**config.mk**
```make
export PLATFORM = asap7
export DESIGN_NAME = player_motion
export DESIGN_NICKNAME = d
export VERILOG_FILES = /design/src/rtl/player_motion.sv
export SDC_FILE = /design/constraint.sdc
export NUM_CORES = 1
export LEC_CHECK = 0
export ABC_AREA = 1
export BUFFER_PORTS_ARGS = -buffer_cell BUFx2_ASAP7_75t_R
export CAP_MARGIN = 5
export CORE_MARGIN = 1.5
export CORE_UTILIZATION = 60
export CORNER = TC
export DETAILED_ROUTE_END_ITERATION = 8
export HOLD_SLACK_MARGIN = 15.0
export PLACE_DENSITY = 0.83
export SYNTH_ARGS = -nofsm -noshare
export SYNTH_HDL_FRONTEND = slang
export SYNTH_SLANG_ARGS = --single-unit
```
**constraint.sdc**
```tcl
# times in ps, capacitances in fF
create_clock -name clk -period 570 [get_ports clk]
set_input_delay 85.5 -clock clk [delete_from_list [all_inputs] [get_ports clk]]
set_output_delay 85.5 -clock clk [all_outputs]
set_load 1 [all_outputs]
```
**src/rtl/player_motion.sv**
```systemverilog
// player_motion: frame-paced position controller for the blue character.
// Consumes collision flags for the current position and keyboard levels,
// and resolves gravity, jump ascent and wall blocking with a 3-state FSM.
module player_motion #(
   parameter logic [9:0] X_INIT      = 10'd100,
   parameter logic [8:0] Y_INIT      = 9'd300,
   parameter logic [9:0] X_MIN       = 10'd0,
   parameter logic [9:0] X_MAX       = 10'd617,
   parameter logic [8:0] Y_MAX       = 9'd435,
   parameter logic [6:0] JUMP_HEIGHT = 7'd60
) (
   input  logic       clk,
   input  logic       rst,
   input  logic       frame_tick,
   input  logic       key_left,
   input  logic       key_right,
   input  logic       key_jump,
   input  logic [3:0] is_Collision,
   output logic [9:0] x_blue,
   output logic [8:0] y_blue,
   output logic [1:0] state,
   output logic       on_ground
);

   localparam logic [1:0] ST_STAND = 2'b00;
   localparam logic [1:0] ST_RISE  = 2'b01;
   localparam logic [1:0] ST_FALL  = 2'b10;

   logic [1:0] state_q, state_d;
   logic [9:0] x_q, x_d;
   logic [8:0] y_q, y_d;
   logic [6:0] rise_cnt_q, rise_cnt_d;
   logic       jump_pending_q, jump_pending_d;
   logic       key_jump_q;

   logic jump_edge;
   logic jump_req;
   logic feet_hit;
   logic head_hit;
   logic right_blk;
   logic left_blk;

   assign feet_hit  = is_Collision[0];
   assign head_hit  = is_Collision[1];
   assign right_blk = is_Collision[2];
   assign left_blk  = is_Collision[3];

   // An edge arriving on the tick cycle itself is honoured by that tick.
   assign jump_edge = key_jump & ~key_jump_q;
   assign jump_req  = jump_pending_q | jump_edge;

   // State and datapath registers, all returned to start values by rst.
   always_ff @(posedge clk or posedge rst) begin
      if (rst) begin
         state_q        <= ST_FALL;
         x_q            <= X_INIT;
         y_q            <= Y_INIT;
         rise_cnt_q     <= 7'd0;
         jump_pending_q <= 1'b0;
         key_jump_q     <= 1'b0;
      end else begin
         state_q        <= state_d;
         x_q            <= x_d;
         y_q            <= y_d;
         rise_cnt_q     <= rise_cnt_d;
         jump_pending_q <= jump_pending_d;
         key_jump_q     <= key_jump;
      end
   end

   // Jump latch: set by an edge, dropped on every tick whether used or not.
   always_comb begin
      jump_pending_d = jump_pending_q;
      if (frame_tick) begin
         jump_pending_d = 1'b0;
      end else if (jump_edge) begin
         jump_pending_d = 1'b1;
      end
   end

   // Vertical FSM next state, only advanced on a frame tick.
   always_comb begin
      state_d = state_q;
      if (frame_tick) begin
         case (state_q)
            ST_STAND: begin
               if (!feet_hit && (y_q != Y_MAX)) begin
                  state_d = ST_FALL;
               end else if (jump_req) begin
                  state_d = ST_RISE;
               end
            end
            ST_RISE: begin
               if (head_hit || (rise_cnt_q == JUMP_HEIGHT) || (y_q == 9'd0)) begin
                  state_d = ST_FALL;
               end
            end
            ST_FALL: begin
               if (feet_hit || (y_q == Y_MAX)) begin
                  state_d = ST_STAND;
               end
            end
            default: state_d = ST_FALL;
         endcase
      end
   end

   // Vertical position and ascent counter; transitions never move y.
   always_comb begin
      y_d        = y_q;
      rise_cnt_d = rise_cnt_q;
      if (frame_tick) begin
         case (state_q)
            ST_STAND: begin
               if ((feet_hit || (y_q == Y_MAX)) && jump_req) begin
                  rise_cnt_d = 7'd0;
               end
            end
            ST_RISE: begin
               if (!(head_hit || (rise_cnt_q == JUMP_HEIGHT) || (y_q == 9'd0))) begin
                  y_d        = y_q - 9'd1;
                  rise_cnt_d = rise_cnt_q + 7'd1;
               end
            end
            ST_FALL: begin
               if (!(feet_hit || (y_q == Y_MAX))) begin
                  y_d = y_q + 9'd1;
               end
            end
            default: begin
               y_d = y_q;
            end
         endcase
      end
   end

   // Horizontal step, independent of the vertical FSM, clamped to the screen.
   always_comb begin
      x_d = x_q;
      if (frame_tick) begin
         if (key_left && !key_right && !left_blk && (x_q > X_MIN)) begin
            x_d = x_q - 10'd1;
         end else if (key_right && !key_left && !right_blk && (x_q < X_MAX)) begin
            x_d = x_q + 10'd1;
         end
      end
   end

   // Outputs are straight from registers; on_ground decodes registered state.
   always_comb begin
      x_blue    = x_q;
      y_blue    = y_q;
      state     = state_q;
      on_ground = (state_q == ST_STAND);
   end

endmodule
```
Word-level counts from Yosys, hierarchy flattened
Index checks and enable logic that the tools add are counted.

Register bits after elaboration: 30. Input bits: 10. Output and inout bits: 22. Word-level logic and storage cells: 68.

$add $sub $neg: 5. $lt $le $gt $ge: 2. Eq/ne operators: 11. Mux-type cells: 15. Bitwise logic cells: 3. Reduce and logical (&&, ||, !) cells: 26.

Operators by type and width (number): 10-bit two-way mux (2); 9-bit two-way mux (2); 9-bit one-hot mux with 2 select lines (1); 7-bit two-way mux (2); 7-bit one-hot mux with 2 select lines (1); 4-bit AND reduction (3); 10-bit by 1-bit adder with 10-bit output, second input constant (1); 10-bit by 1-bit > comparator with 1-bit output, second input constant (1); 10-bit < comparator, second input constant (1); 10-bit by 1-bit subtractor with 10-bit output, second input constant (1); 9-bit by 1-bit adder with 9-bit output, second input constant (1); 9-bit equality test, second input constant (1); 9-bit zero test (1); 9-bit != test, second input constant (1); 9-bit by 1-bit subtractor with 9-bit output, second input constant (1); 1-bit logical AND (8); 2-bit two-way mux (4); 2-bit != test, second input constant (4); 2-bit nonzero test (4); 7-bit by 1-bit adder with 7-bit output, second input constant (1); 7-bit by 6-bit equality test with 1-bit output, second input constant (1); 2-bit one-hot mux with 3 select lines (1); 1-bit zero test (5); 1-bit logical OR (3); 10 further kinds (11).

Logic depth before layout (Yosys ltp)
Gate-level depths: netlist of run 1.

Depth in word-level cells: 6. Depth in mapped cells: 12. Depth with buffers taken out: 12.

Worst setup path before layout of run 1
Ideal clock, no wire load.

Kind: reg2reg. From: register x_q[4], in the netlist x_blue[4]. To: register x_q[8], in the netlist x_blue[8]. Data arrival time: 324.1 ps. Setup slack: 221.1 ps. Stages on the path, launching flop included: 12. Path buffers: 0. Clock period less this slack: 348.9 ps. Cells stage by stage: DFFASRHQNx1 > NAND2x2 > NOR2x1 > NOR2x1 > NOR2x2 > FAx1 > INVx1 > AOI21x1 > AOI21x1 > OAI21x1 > XOR2x2 > OAI21x1.

Longest elaborated chain between the ends: 4. Elaborated cells on any way between the ends: 10. Classes of those cells: add/sub: 2; order compare: 2; mux: 2; reduce/logical: 4.

Ends and longest elaborated chain: start, declared (RTL line 30) `logic [9:0] x_q, x_d;`; start signal, assigned (RTL line 56) `x_q <= X_INIT;`; start signal, assigned (RTL line 63) `x_q <= x_d;`; 10-bit by 1-bit > comparator with 1-bit output / 10-bit < comparator (equally long branches) (RTL line 141, 143); 1-bit logical AND (on tied branches) (RTL line 141, 143); 2-bit nonzero test (no line); 2-bit AND reduction (no line).

Several ways; a longest one is shown, not always the timed one. The select of a mux whose other input is x is not followed. A chain may end at the register's enable or synchronous reset.

Worst setup path in the final report of run 1
From: register x_q[3], in the netlist x_blue[3]. To: register x_q[8], in the netlist x_blue[8].

The elaborated chain is that of the path after synthesis.

==> results.json, run 1 <==
{
  "ys_seq_elements": 30,
  "worst_pin_slew_ps": 115.9,
  "cts_num_sinks": 30,
  "cp.required_ps": 603,
  "synth_largest_area_cell": "DFFASRHQNx1",
  "start_kind": "register",
  "relSlewSlack_pct": 63.79,
  "irDropWorstVdd_mv": 2.599,
  "wl_per_cell_um": 1.589,
  "clkTransAtPathRegs_ps": 33,
  "synth_compound_area_share_pct": 21.18,
  "r2r-end": "x_blue[8]",
  "place_congestion": 0.5586,
  "r2r_cells": 11,
  "final_common_cell": "INVx1",
  "drc": 0,
  "total_power_mw": 0.5195,
  "start_util_pct": 62.07,
  "netSwitchingFraction_pct": 47.12,
  "crit_end": "x_blue[8]",
  "io_pins": 32,
  "drt-total-wl_um": 680,
  "fin_tns_setup_ps": 0,
  "synthAdderAreaFrac_pct": 1.044,
  "route.m3.wl_um": 344,
  "outcome": "finished clean",
  "synthFlopType": "DFFASRHQNx1",
  "cts_made_buffers": 5,
  "synth_xor_area_share_pct": 9.172,
  "maxUsedRoutingLayer": "M5",
  "cp_max_fo": 6,
  "cts.repair.resized": 0,
  "drv_slew": 0,
  "switching_power_mw": 0.2448,
  "gr-usage-all-layers_pct": 7.078,
  "cts_setup_buffers": 0,
  "synth_cell_type_count": 33,
  "max_freq_ghz": 2.664,
  "yosysTopAreaCellShare_pct": 29.08,
  "grt_pass1_vias": 2554,
  "grt_max_degree": 31,
  "rows": 29,
  "die_h_um": 11.07,
  "die_w_um": 11.07,
  "cts_tree": "done",
  "ctsHoldBuffers": 0,
  "syn_avg_cell_area_um2": 0.1274,
  "vias_per_cell": 6.348,
  "io_buffers": 31,
  "clock_skew_ps": 4.958,
  "power.density_nw_per_um2": 11710,
  "yosysSeqAreaShare_pct": 29.08,
  "diodes": 0,
  "syn_inst": 307,
  "yosys.area_share.simple_pct": 30.57,
  "dp_hpwl_um": 544.7,
  "setup_viol": 0,
  "die-area_um2": 122.6,
  "maxCapViolCount": 0,
  "drtAntennaViolNets": 0,
  "grt_pass1_wl_mm": 1.153,
  "drive_gt1_share_pct": 28.92,
  "cts_root_buf": "BUFx2",
  "coreArea_um2": 63.00,
  "reg2reg_setup_slack_ps": 195,
  "grt-ovfl-total": 0,
  "syn_to_final_growth_pct": 13.46,
  "min_period_over_period_pct": 65.86,
  "yosysWarnings": 1,
  "via_count": 2717,
  "pwr-share-seq_pct": 24.6,
  "detailedRoute.firstPassIterationCount": 2,
  "rsz0062_at_grt": "false",
  "wl_m2_um": 259,
  "worstSetupPathType": "register to register",
  "synthArstFlopShare_pct": 100.0,
  "insertion_delay_ps": 52,
  "wl_m4_um": 55,
  "synth_area_um2": 39.10,
  "finalHoldViolCount": 0,
  "rr_startpoint": "x_blue[3]",
  "worst-endpoint-arrival_ps": 409,
  "p_leak_nw": 29.12,
  "pwr-share-clk_pct": 9.0,
  "internal-power_mw": 0.2746,
  "final_cell_mix": "INVx1 (45), BUFx2 (36), NOR2x1 (32)",
  "nNetsFinal": 381,
  "htreeDepth": 2,
  "synth_comb_area_leader": "simple AND/OR/NAND/NOR gates",
  "hold_path.class": "primary input to register",
  "ys_top_cells_by_area": "DFFASRHQNx1 (29%), NOR2x1 (7.2%), XOR2x2 (7.0%)",
  "clk_path_buf_depth": 2,
  "initialDrtViolationCount": 45,
  "startpoint": "x_blue[3]",
  "end_kind": "register",
  "fin_crit_ps": 375.4,
  "combPwrFrac_pct": 66.5
}
cell usage after synthesis, types with 8 or more instances:
| cell type | n |
|---|---|
| AO21x1 | 31 |
| INVx1 | 45 |
| AND3x1 | 10 |
| XOR2x2 | 17 |
| NOR2x1 | 32 |
| NAND2x1 | 26 |
| AOI21x1 | 14 |
| INVx2 | 8 |
| AND2x2 | 13 |
| OAI21x1 | 19 |
| NAND2x2 | 8 |
| DFFASRHQNx1 | 30 |
final cells by class:
type / instances / area, µm²
inverters: 55 / 2.581
fillers: 347 / 18.63
clock buffers: 7 / 0.7436
tie cells: 30 / 1.312
clock inverters: 1 / 0.08748
well taps: 58 / 1.691
multi-input cells: 215 / 24.23
repair buffers: 32 / 2.347
flip-flops and latches: 30 / 11.37
state kept, by name, indices dropped and copies added (netlist names):
name,flops
jump_pending_q,1
key_jump_q,1
rise_cnt_q,7
state,2
x_blue,10
y_blue,9
stage by stage:
step / util [%] / hold slack [ps] / cells / worst slack (ps) / cell area (µm²)
2_1_floorplan: - / 64.80 / 336 / 221.1 / 40.37
3_5_place_dp: 69.10 / 67.95 / 420 / 181.8 / 43.54
3_3_place_gp: 69.10 / 66.45 / 420 / 191.7 / 43.54
6_report: 70.42 / 30.47 / 428 / 194.6 / 44.37
4_1_cts: 70.42 / 28.73 / 428 / 195.2 / 44.37
5_1_grt: 70.42 / 25.65 / 428 / 179.8 / 44.37
routing by layer:
metal | vias to the layer above | track usage [%]
M7 | - | 0
M2 | 1478 | 15.49
M1 | 1053 | -
M5 | 0 | 1.923
M6 | 0 | 0
M3 | 158 | 14.55
M4 | 28 | 2.384
cell families (layout without fill, tap and decap cells):
logic type | after synthesis | in the layout
fa+ha+maj | 2 | 2
other cells | 1 | 30
flops | 30 | 30
xor+xnor | 22 | 22
compound gates | 77 | 77
simple gates | 114 | 114
buf+inv | 61 | 95
how the worst min path moves through the flow:
stage,start,end,slack (ps),cells after the start
finish,key_jump,key_jump_q,30,1
global route,key_jump,key_jump_q,26,1
CTS,key_jump,key_jump_q,29,1
detailed placement,jump_pending_q,jump_pending_q,68,3
global placement,jump_pending_q,jump_pending_q,66,3
floorplan,jump_pending_q,jump_pending_q,65,3
critical path, cell delays in order (launching register included):
cell,delay [ps]
DFFASRHQNx1,95
NAND3x2,38
INVx2,11
AOI21x1,34
NOR2x2,27
FAx1,27
INVx1,21
AOI21x1,27
AOI21x1,19
OAI21x1,17
XOR2x2,29
OAI21x1,11
power groups by stage:
stage	clock (mW)	combinational [mW]	sequential, mW
after floorplan	0	0.313	0.118
after global placement	0	0.341	0.129
after detailed placement	0	0.345	0.129
after CTS	0.0473	0.346	0.128
after global routing	0.0497	0.362	0.130
final	0.0466	0.345	0.128
Note: power is estimated with default switching activity, not from simulation.
==> run 2, diff against run 1 <==
Settings changed: ABC_AREA 1 to 0, CORE_UTILIZATION 60 to 53, PLACE_DENSITY 0.83 to 0.78.
Clock period 570 ps to 330 ps, I/O delays scaled along.
==> results.json, run 2 <==
{
  "clock_skew_ps": 5.103,
  "gr-usage-all-layers_pct": 6.810,
  "coreArea_um2": 59.19,
  "min_period_over_period_pct": 113.2,
  "drive_gt1_share_pct": 43.84,
  "synth_area_um2": 32.97,
  "worstSetupPathType": "register to register",
  "insertion_delay_ps": 50,
  "diodes": 0,
  "syn_to_final_growth_pct": 28.75,
  "nNetsFinal": 360,
  "die_w_um": 10.89,
  "largest_register_ff_count": 10,
  "cp.required_ps": 366,
  "power.density_nw_per_um2": 14980,
  "synth_common_cells": "INVx1 (32), DFFASRHQNx1 (30), AO21x1 (18)",
  "io_pins": 32,
  "route.m3.wl_um": 325,
  "yosysWarnings": 1,
  "cp_max_fo": 3,
  "fin_tns_setup_ps": -55.70,
  "grt_pass1_vias": 2362,
  "wl_per_cell_um": 1.635,
  "die-area_um2": 118.5,
  "grt_max_degree": 31,
  "drv_slew": 0,
  "cts_made_buffers": 5,
  "ys_top_cells_by_area": "DFFASRHQNx1 (34%), XNOR2x2 (8.3%), AO21x1 (4.8%)",
  "relSlewSlack_pct": 67.06,
  "wl_m2_um": 242,
  "die_h_um": 10.89,
  "dp_hpwl_um": 521.2,
  "irDropWorstVdd_mv": 4.400,
  "synthFlopType": "DFFASRHQNx1",
  "final_common_cell": "BUFx3",
  "rsz0062_at_grt": "true",
  "finalWorstSetupSlack_ps": -43.67,
  "wl_m4_um": 73,
  "finalHoldViolCount": 0,
  "start_kind": "register",
  "htreeDepth": 2,
  "rr_startpoint": "x_blue[1]",
  "r2r_cells": 12,
  "cts_root_buf": "BUFx2",
  "p_leak_nw": 33.53,
  "drc": 0,
  "worst-endpoint-arrival_ps": 410,
  "worst_pin_slew_ps": 105.4,
  "detailedRoute.firstPassIterationCount": 4,
  "reg2reg_setup_slack_ps": -44,
  "grt-ovfl-total": 0,
  "io_buffers": 31,
  "dp_slack_ps": -46.59,
  "end_kind": "register",
  "synth_largest_area_cell": "DFFASRHQNx1",
  "hold_path.class": "primary input to async pin",
  "syn_inst": 245,
  "maxCapViolCount": 0,
  "via_count": 2614,
  "rows": 28,
  "clkTransAtPathRegs_ps": 30,
  "r2r-end": "x_blue[8]",
  "yosysMostFrequentCell": "INVx1",
  "clk_path_buf_depth": 2,
  "synthArstFlopShare_pct": 100.0,
  "grt_pass1_wl_mm": 1.084,
  "initialDrtViolationCount": 58,
  "max_freq_ghz": 2.676,
  "vias_per_cell": 6.454,
  "hold_slack_ps": 25.62,
  "final_cell_mix": "BUFx3 (43), BUFx2 (39), INVx1 (31)",
  "syn_avg_cell_area_um2": 0.1346,
  "setup_viol": 3,
  "fin_crit_ps": 373.7,
  "stdcell_count": 405,
  "yosysSeqAreaShare_pct": 34.50,
  "cts_tree": "done",
  "dp.cells": 390,
  "start_util_pct": 55.69,
  "drtAntennaViolNets": 0,
  "failed_checks": "negative setup slack",
  "cts_num_sinks": 30,
  "ys_seq_elements": 30,
  "outcome": "finished with violations",
  "drt-total-wl_um": 662,
  "yosysTopAreaCellShare_pct": 34.50,
  "synth_cell_type_count": 37,
  "place_congestion": 0.5588
}
==> run 2: cell types whose count changed after synthesis, sizes merged, moves of 8 or more <==
cell / before / now
AND5: 0 / 8
XNOR2: 1 / 23
AOI21: 14 / 1
OAI21: 19 / 5
NAND2: 34 / 10
INV: 55 / 37
XOR2: 21 / 3
OA21: 3 / 14
AO21: 34 / 18
NOR2: 38 / 8
==> run 2: kinds of logic after synthesis <==
logic type / after synthesis / share of synthesized area (%)
AOI/OAI and AO/OA: 47 / 14.90
xor gates and xnor gates: 26 / 12.91
adders and majority gates: 2 / 1.238
buffers and inverters: 47 / 7.828
DFF: 30 / 34.50
other: 1 / 0.1327
and+or+nand+nor: 92 / 28.48
==> run 2: final cells by class <==
| class | count | area (µm²) |
|---|---|---|
| tie cells | 30 | 1.312 |
| multi-input cells | 167 | 19.26 |
| flip-flops and latches | 30 | 11.37 |
| well taps | 56 | 1.633 |
| repair buffers | 77 | 6.313 |
| clock buffers | 8 | 0.8165 |
| fillers | 319 | 16.75 |
| inverters | 37 | 1.735 |
==> run 2: power breakdown <==
part	total, mW	leakage, nW	switching, mW	internal (mW)
logic	0.384	27.4	0.184	0.201
registers	0.174	5.18	0.0314	0.142
clock network	0.0779	0.955	0.0369	0.0410
total	0.636	33.5	0.252	0.384
==> run 2: stage by stage <==
| step | utilization [%] | total power [mW] | cell area [µm²] |
|---|---|---|---|
| 6_report | 71.70 | 0.6358 | 42.44 |
| 5_1_grt | 71.70 | 0.6597 | 42.44 |
| 4_1_cts | 70.96 | 0.6281 | 42.01 |
| 3_5_place_dp | 69.14 | 0.5507 | 40.93 |
| 2_1_floorplan | - | 0.4401 | 34.54 |
| 3_3_place_gp | 69.14 | 0.5490 | 40.93 |
==> run 2: worst max-delay path, stage by stage (launching register included) <==
cell and delay [ps]:
DFFASRHQNx1 68, AND3x4 35, AND5x2 28, NOR2x2 14, INVx3 9, FAx1 34
INVx1 21, OR3x1 29, AO22x1 25, AO22x1 27, XNOR2x2 30, AND2x4 19
XNOR2x1 20
==> run 2: repair_timing <==
item / 4_1_cts / 5_1_grt
setup endpoints to repair: 4 / 11
pin swaps: 5 / 17
setup buffers: 3 / 5
resized for setup: 1 / 2
hold buffers: 2 / 0
hold endpoints to repair: 1 / 0
==> run 2: per-layer routing <==
metal / track usage (%) / up-vias / share of wire [%]
M7: 0 / - / 0
M2: 15.81 / 1419 / 37
M5: 1.922 / 0 / 3.2
M4: 2.427 / 26 / 11
M6: 0 / 0 / 0
M1: - / 1000 / -
M3: 13.01 / 169 / 49
==> run 2: how the worst max path moves through the flow <==
stage          startpoint   endpoint  depth (start not counted)
2_1_floorplan   x_blue[2]  x_blue[8]                         13
3_3_place_gp    x_blue[1]  x_blue[8]                         12
3_5_place_dp    x_blue[1]  x_blue[8]                         12
4_1_cts         x_blue[0]  x_blue[8]                         12
5_1_grt         x_blue[4]  x_blue[8]                         12
6_report        x_blue[1]  x_blue[8]                         12
==> run 3, diff against run 2 <==
Settings changed: PLACE_DENSITY 0.78 to not set, PLACE_DENSITY_LB_ADDON set to 0.25.
==> results.json, run 3 (synthesis gave the netlist of run 2 again) <==
{
  "outcome": "finished with violations",
  "failed_checks": "negative setup slack",
  "vias_per_cell": 6.607,
  "final_cell_mix": "BUFx3 (44), BUFx2 (39), INVx1 (31)",
  "rr_startpoint": "x_blue[0]",
  "detailedRoute.firstPassIterationCount": 2,
  "grt-ovfl-total": 0,
  "wl_m2_um": 249,
  "setup_viol": 5,
  "rsz0062_at_grt": "true",
  "die_h_um": 10.89,
  "cts_num_sinks": 30,
  "htreeDepth": 2,
  "dp_hpwl_um": 550.9,
  "worst_pin_slew_ps": 186.5,
  "dp_slack_ps": -47.81,
  "netSwitchingFraction_pct": 39.66,
  "startpoint": "x_blue[0]",
  "coreArea_um2": 59.19,
  "gr-usage-all-layers_pct": 6.978,
  "drtAntennaViolNets": 0,
  "hold_path.class": "primary input to register",
  "cts_made_buffers": 5,
  "worst-endpoint-arrival_ps": 409,
  "cts_root_buf": "BUFx2",
  "maxCapViolCount": 0,
  "dp.cells": 392,
  "cp.required_ps": 366,
  "min_period_over_period_pct": 112.9,
  "pwr-share-clk_pct": 12.2,
  "grt_max_degree": 20,
  "relSlewSlack_pct": 41.71,
  "irDropWorstVdd_mv": 3.666,
  "drive_gt1_share_pct": 44.13,
  "clk_path_buf_depth": 2,
  "clock_skew_ps": 4.074,
  "grt_pass1_vias": 2420,
  "hold_start": "key_jump",
  "p_leak_nw": 33.32,
  "final_common_cell": "BUFx3",
  "die-area_um2": 118.5,
  "fillers": 319,
  "nNetsFinal": 360,
  "wl_per_cell_um": 1.691,
  "start_kind": "register",
  "fin_crit_ps": 372.5,
  "finalWorstSetupSlack_ps": -42.47,
  "wl_m4_um": 77,
  "cp_max_fo": 3,
  "io_pins": 32,
  "die_w_um": 10.89,
  "drv_slew": 0,
  "stdcell_count": 405,
  "pwr-share-seq_pct": 27.4,
  "cts_tree": "done",
  "power.density_nw_per_um2": 15060,
  "switching_power_mw": 0.2528,
  "route.m3.wl_um": 332,
  "combPwrFrac_pct": 60.4,
  "initialDrtViolationCount": 51,
  "hold_slack_ps": 30.60,
  "drt-total-wl_um": 685,
  "finalHoldViolCount": 0,
  "start_util_pct": 55.69,
  "io_buffers": 31,
  "place_congestion": 0.5507,
  "worstSetupPathType": "register to register",
  "max_freq_ghz": 2.685,
  "fin_util_pct": 71.53,
  "rows": 28,
  "via_count": 2676,
  "syn_to_final_growth_pct": 28.44,
  "drc": 0,
  "diodes": 0,
  "end_kind": "register",
  "clkTransAtPathRegs_ps": 30,
  "internal-power_mw": 0.3847,
  "grt_pass1_wl_mm": 1.109,
  "largest_register_ff_count": 10,
  "insertion_delay_ps": 50
}
run 3: repair_timing:
item	4_1_cts	5_1_grt
hold buffers	2	0
pin swaps	8	9
setup buffers	3	2
endpoints found under the hold margin	1	0
resized for setup	1	1
endpoints found under the setup margin	5	6
run 3: per-stage QoR:
stage / TNS [ps] / area (µm²) / total power [mW]
final: -51.90 / 42.34 / 0.6375
after global placement: -42.19 / 41.10 / 0.5505
after floorplan: -232.2 / 34.54 / 0.4401
after detailed placement: -60.50 / 41.10 / 0.5535
after CTS: -61.91 / 42.30 / 0.6367
after global routing: -100.5 / 42.34 / 0.6605
run 3: path summary, 6_finish.rpt:
path	endpoint	slack [ps]	cells after the start
max in group asynchronous	rise_cnt_q[0]	196	3
worst min-delay path	key_jump_q	31	3
worst min register to register	rise_cnt_q[5]	73	2
min in group asynchronous	x_blue[0]	39	2
worst max register to register	x_blue[8]	-42	12
worst max-delay path	x_blue[8]	-42	12
run 3: final cells by class:
class	count	area, µm²	area share, %
clock buffer	8	0.8165	1.928
tap	56	1.633	3.857
tie	30	1.312	3.099
sequential	30	11.37	26.86
timing repair buffer	77	6.255	14.77
inverter	37	1.735	4.098
multi-input combinational	167	19.22	45.39
run 3: worst max-delay path, stage by stage (launching register included):
cell	delay, ps
DFFASRHQNx1	68
AND3x4	35
AND5x2	27
NOR2x2	14
INVx3	9
FAx1	34
INVx1	20
OR3x1	30
AO22x1	26
AO22x2	26
XNOR2x2	29
AND2x4	19
XNOR2x1	20
run 3: routing by layer:
| layer | track usage [%] | vias up | share of wire (%) |
|---|---|---|---|
| M1 | - | 1001 | - |
| M2 | 15.73 | 1457 | 36 |
| M3 | 13.87 | 192 | 48 |
| M4 | 1.795 | 26 | 11 |
| M5 | 2.506 | 0 | 3.8 |
| M6 | 0 | 0 | 0 |
| M7 | 0 | - | 0 |
run 3: power by group through the flow:
stage	Sequential (mW)	Combinational, mW	Clock (mW)
4_1_cts	0.174	0.384	0.0778
3_5_place_dp	0.178	0.376	0
6_report	0.174	0.385	0.0780
2_1_floorplan	0.188	0.252	0
3_3_place_gp	0.177	0.374	0
5_1_grt	0.177	0.402	0.0812
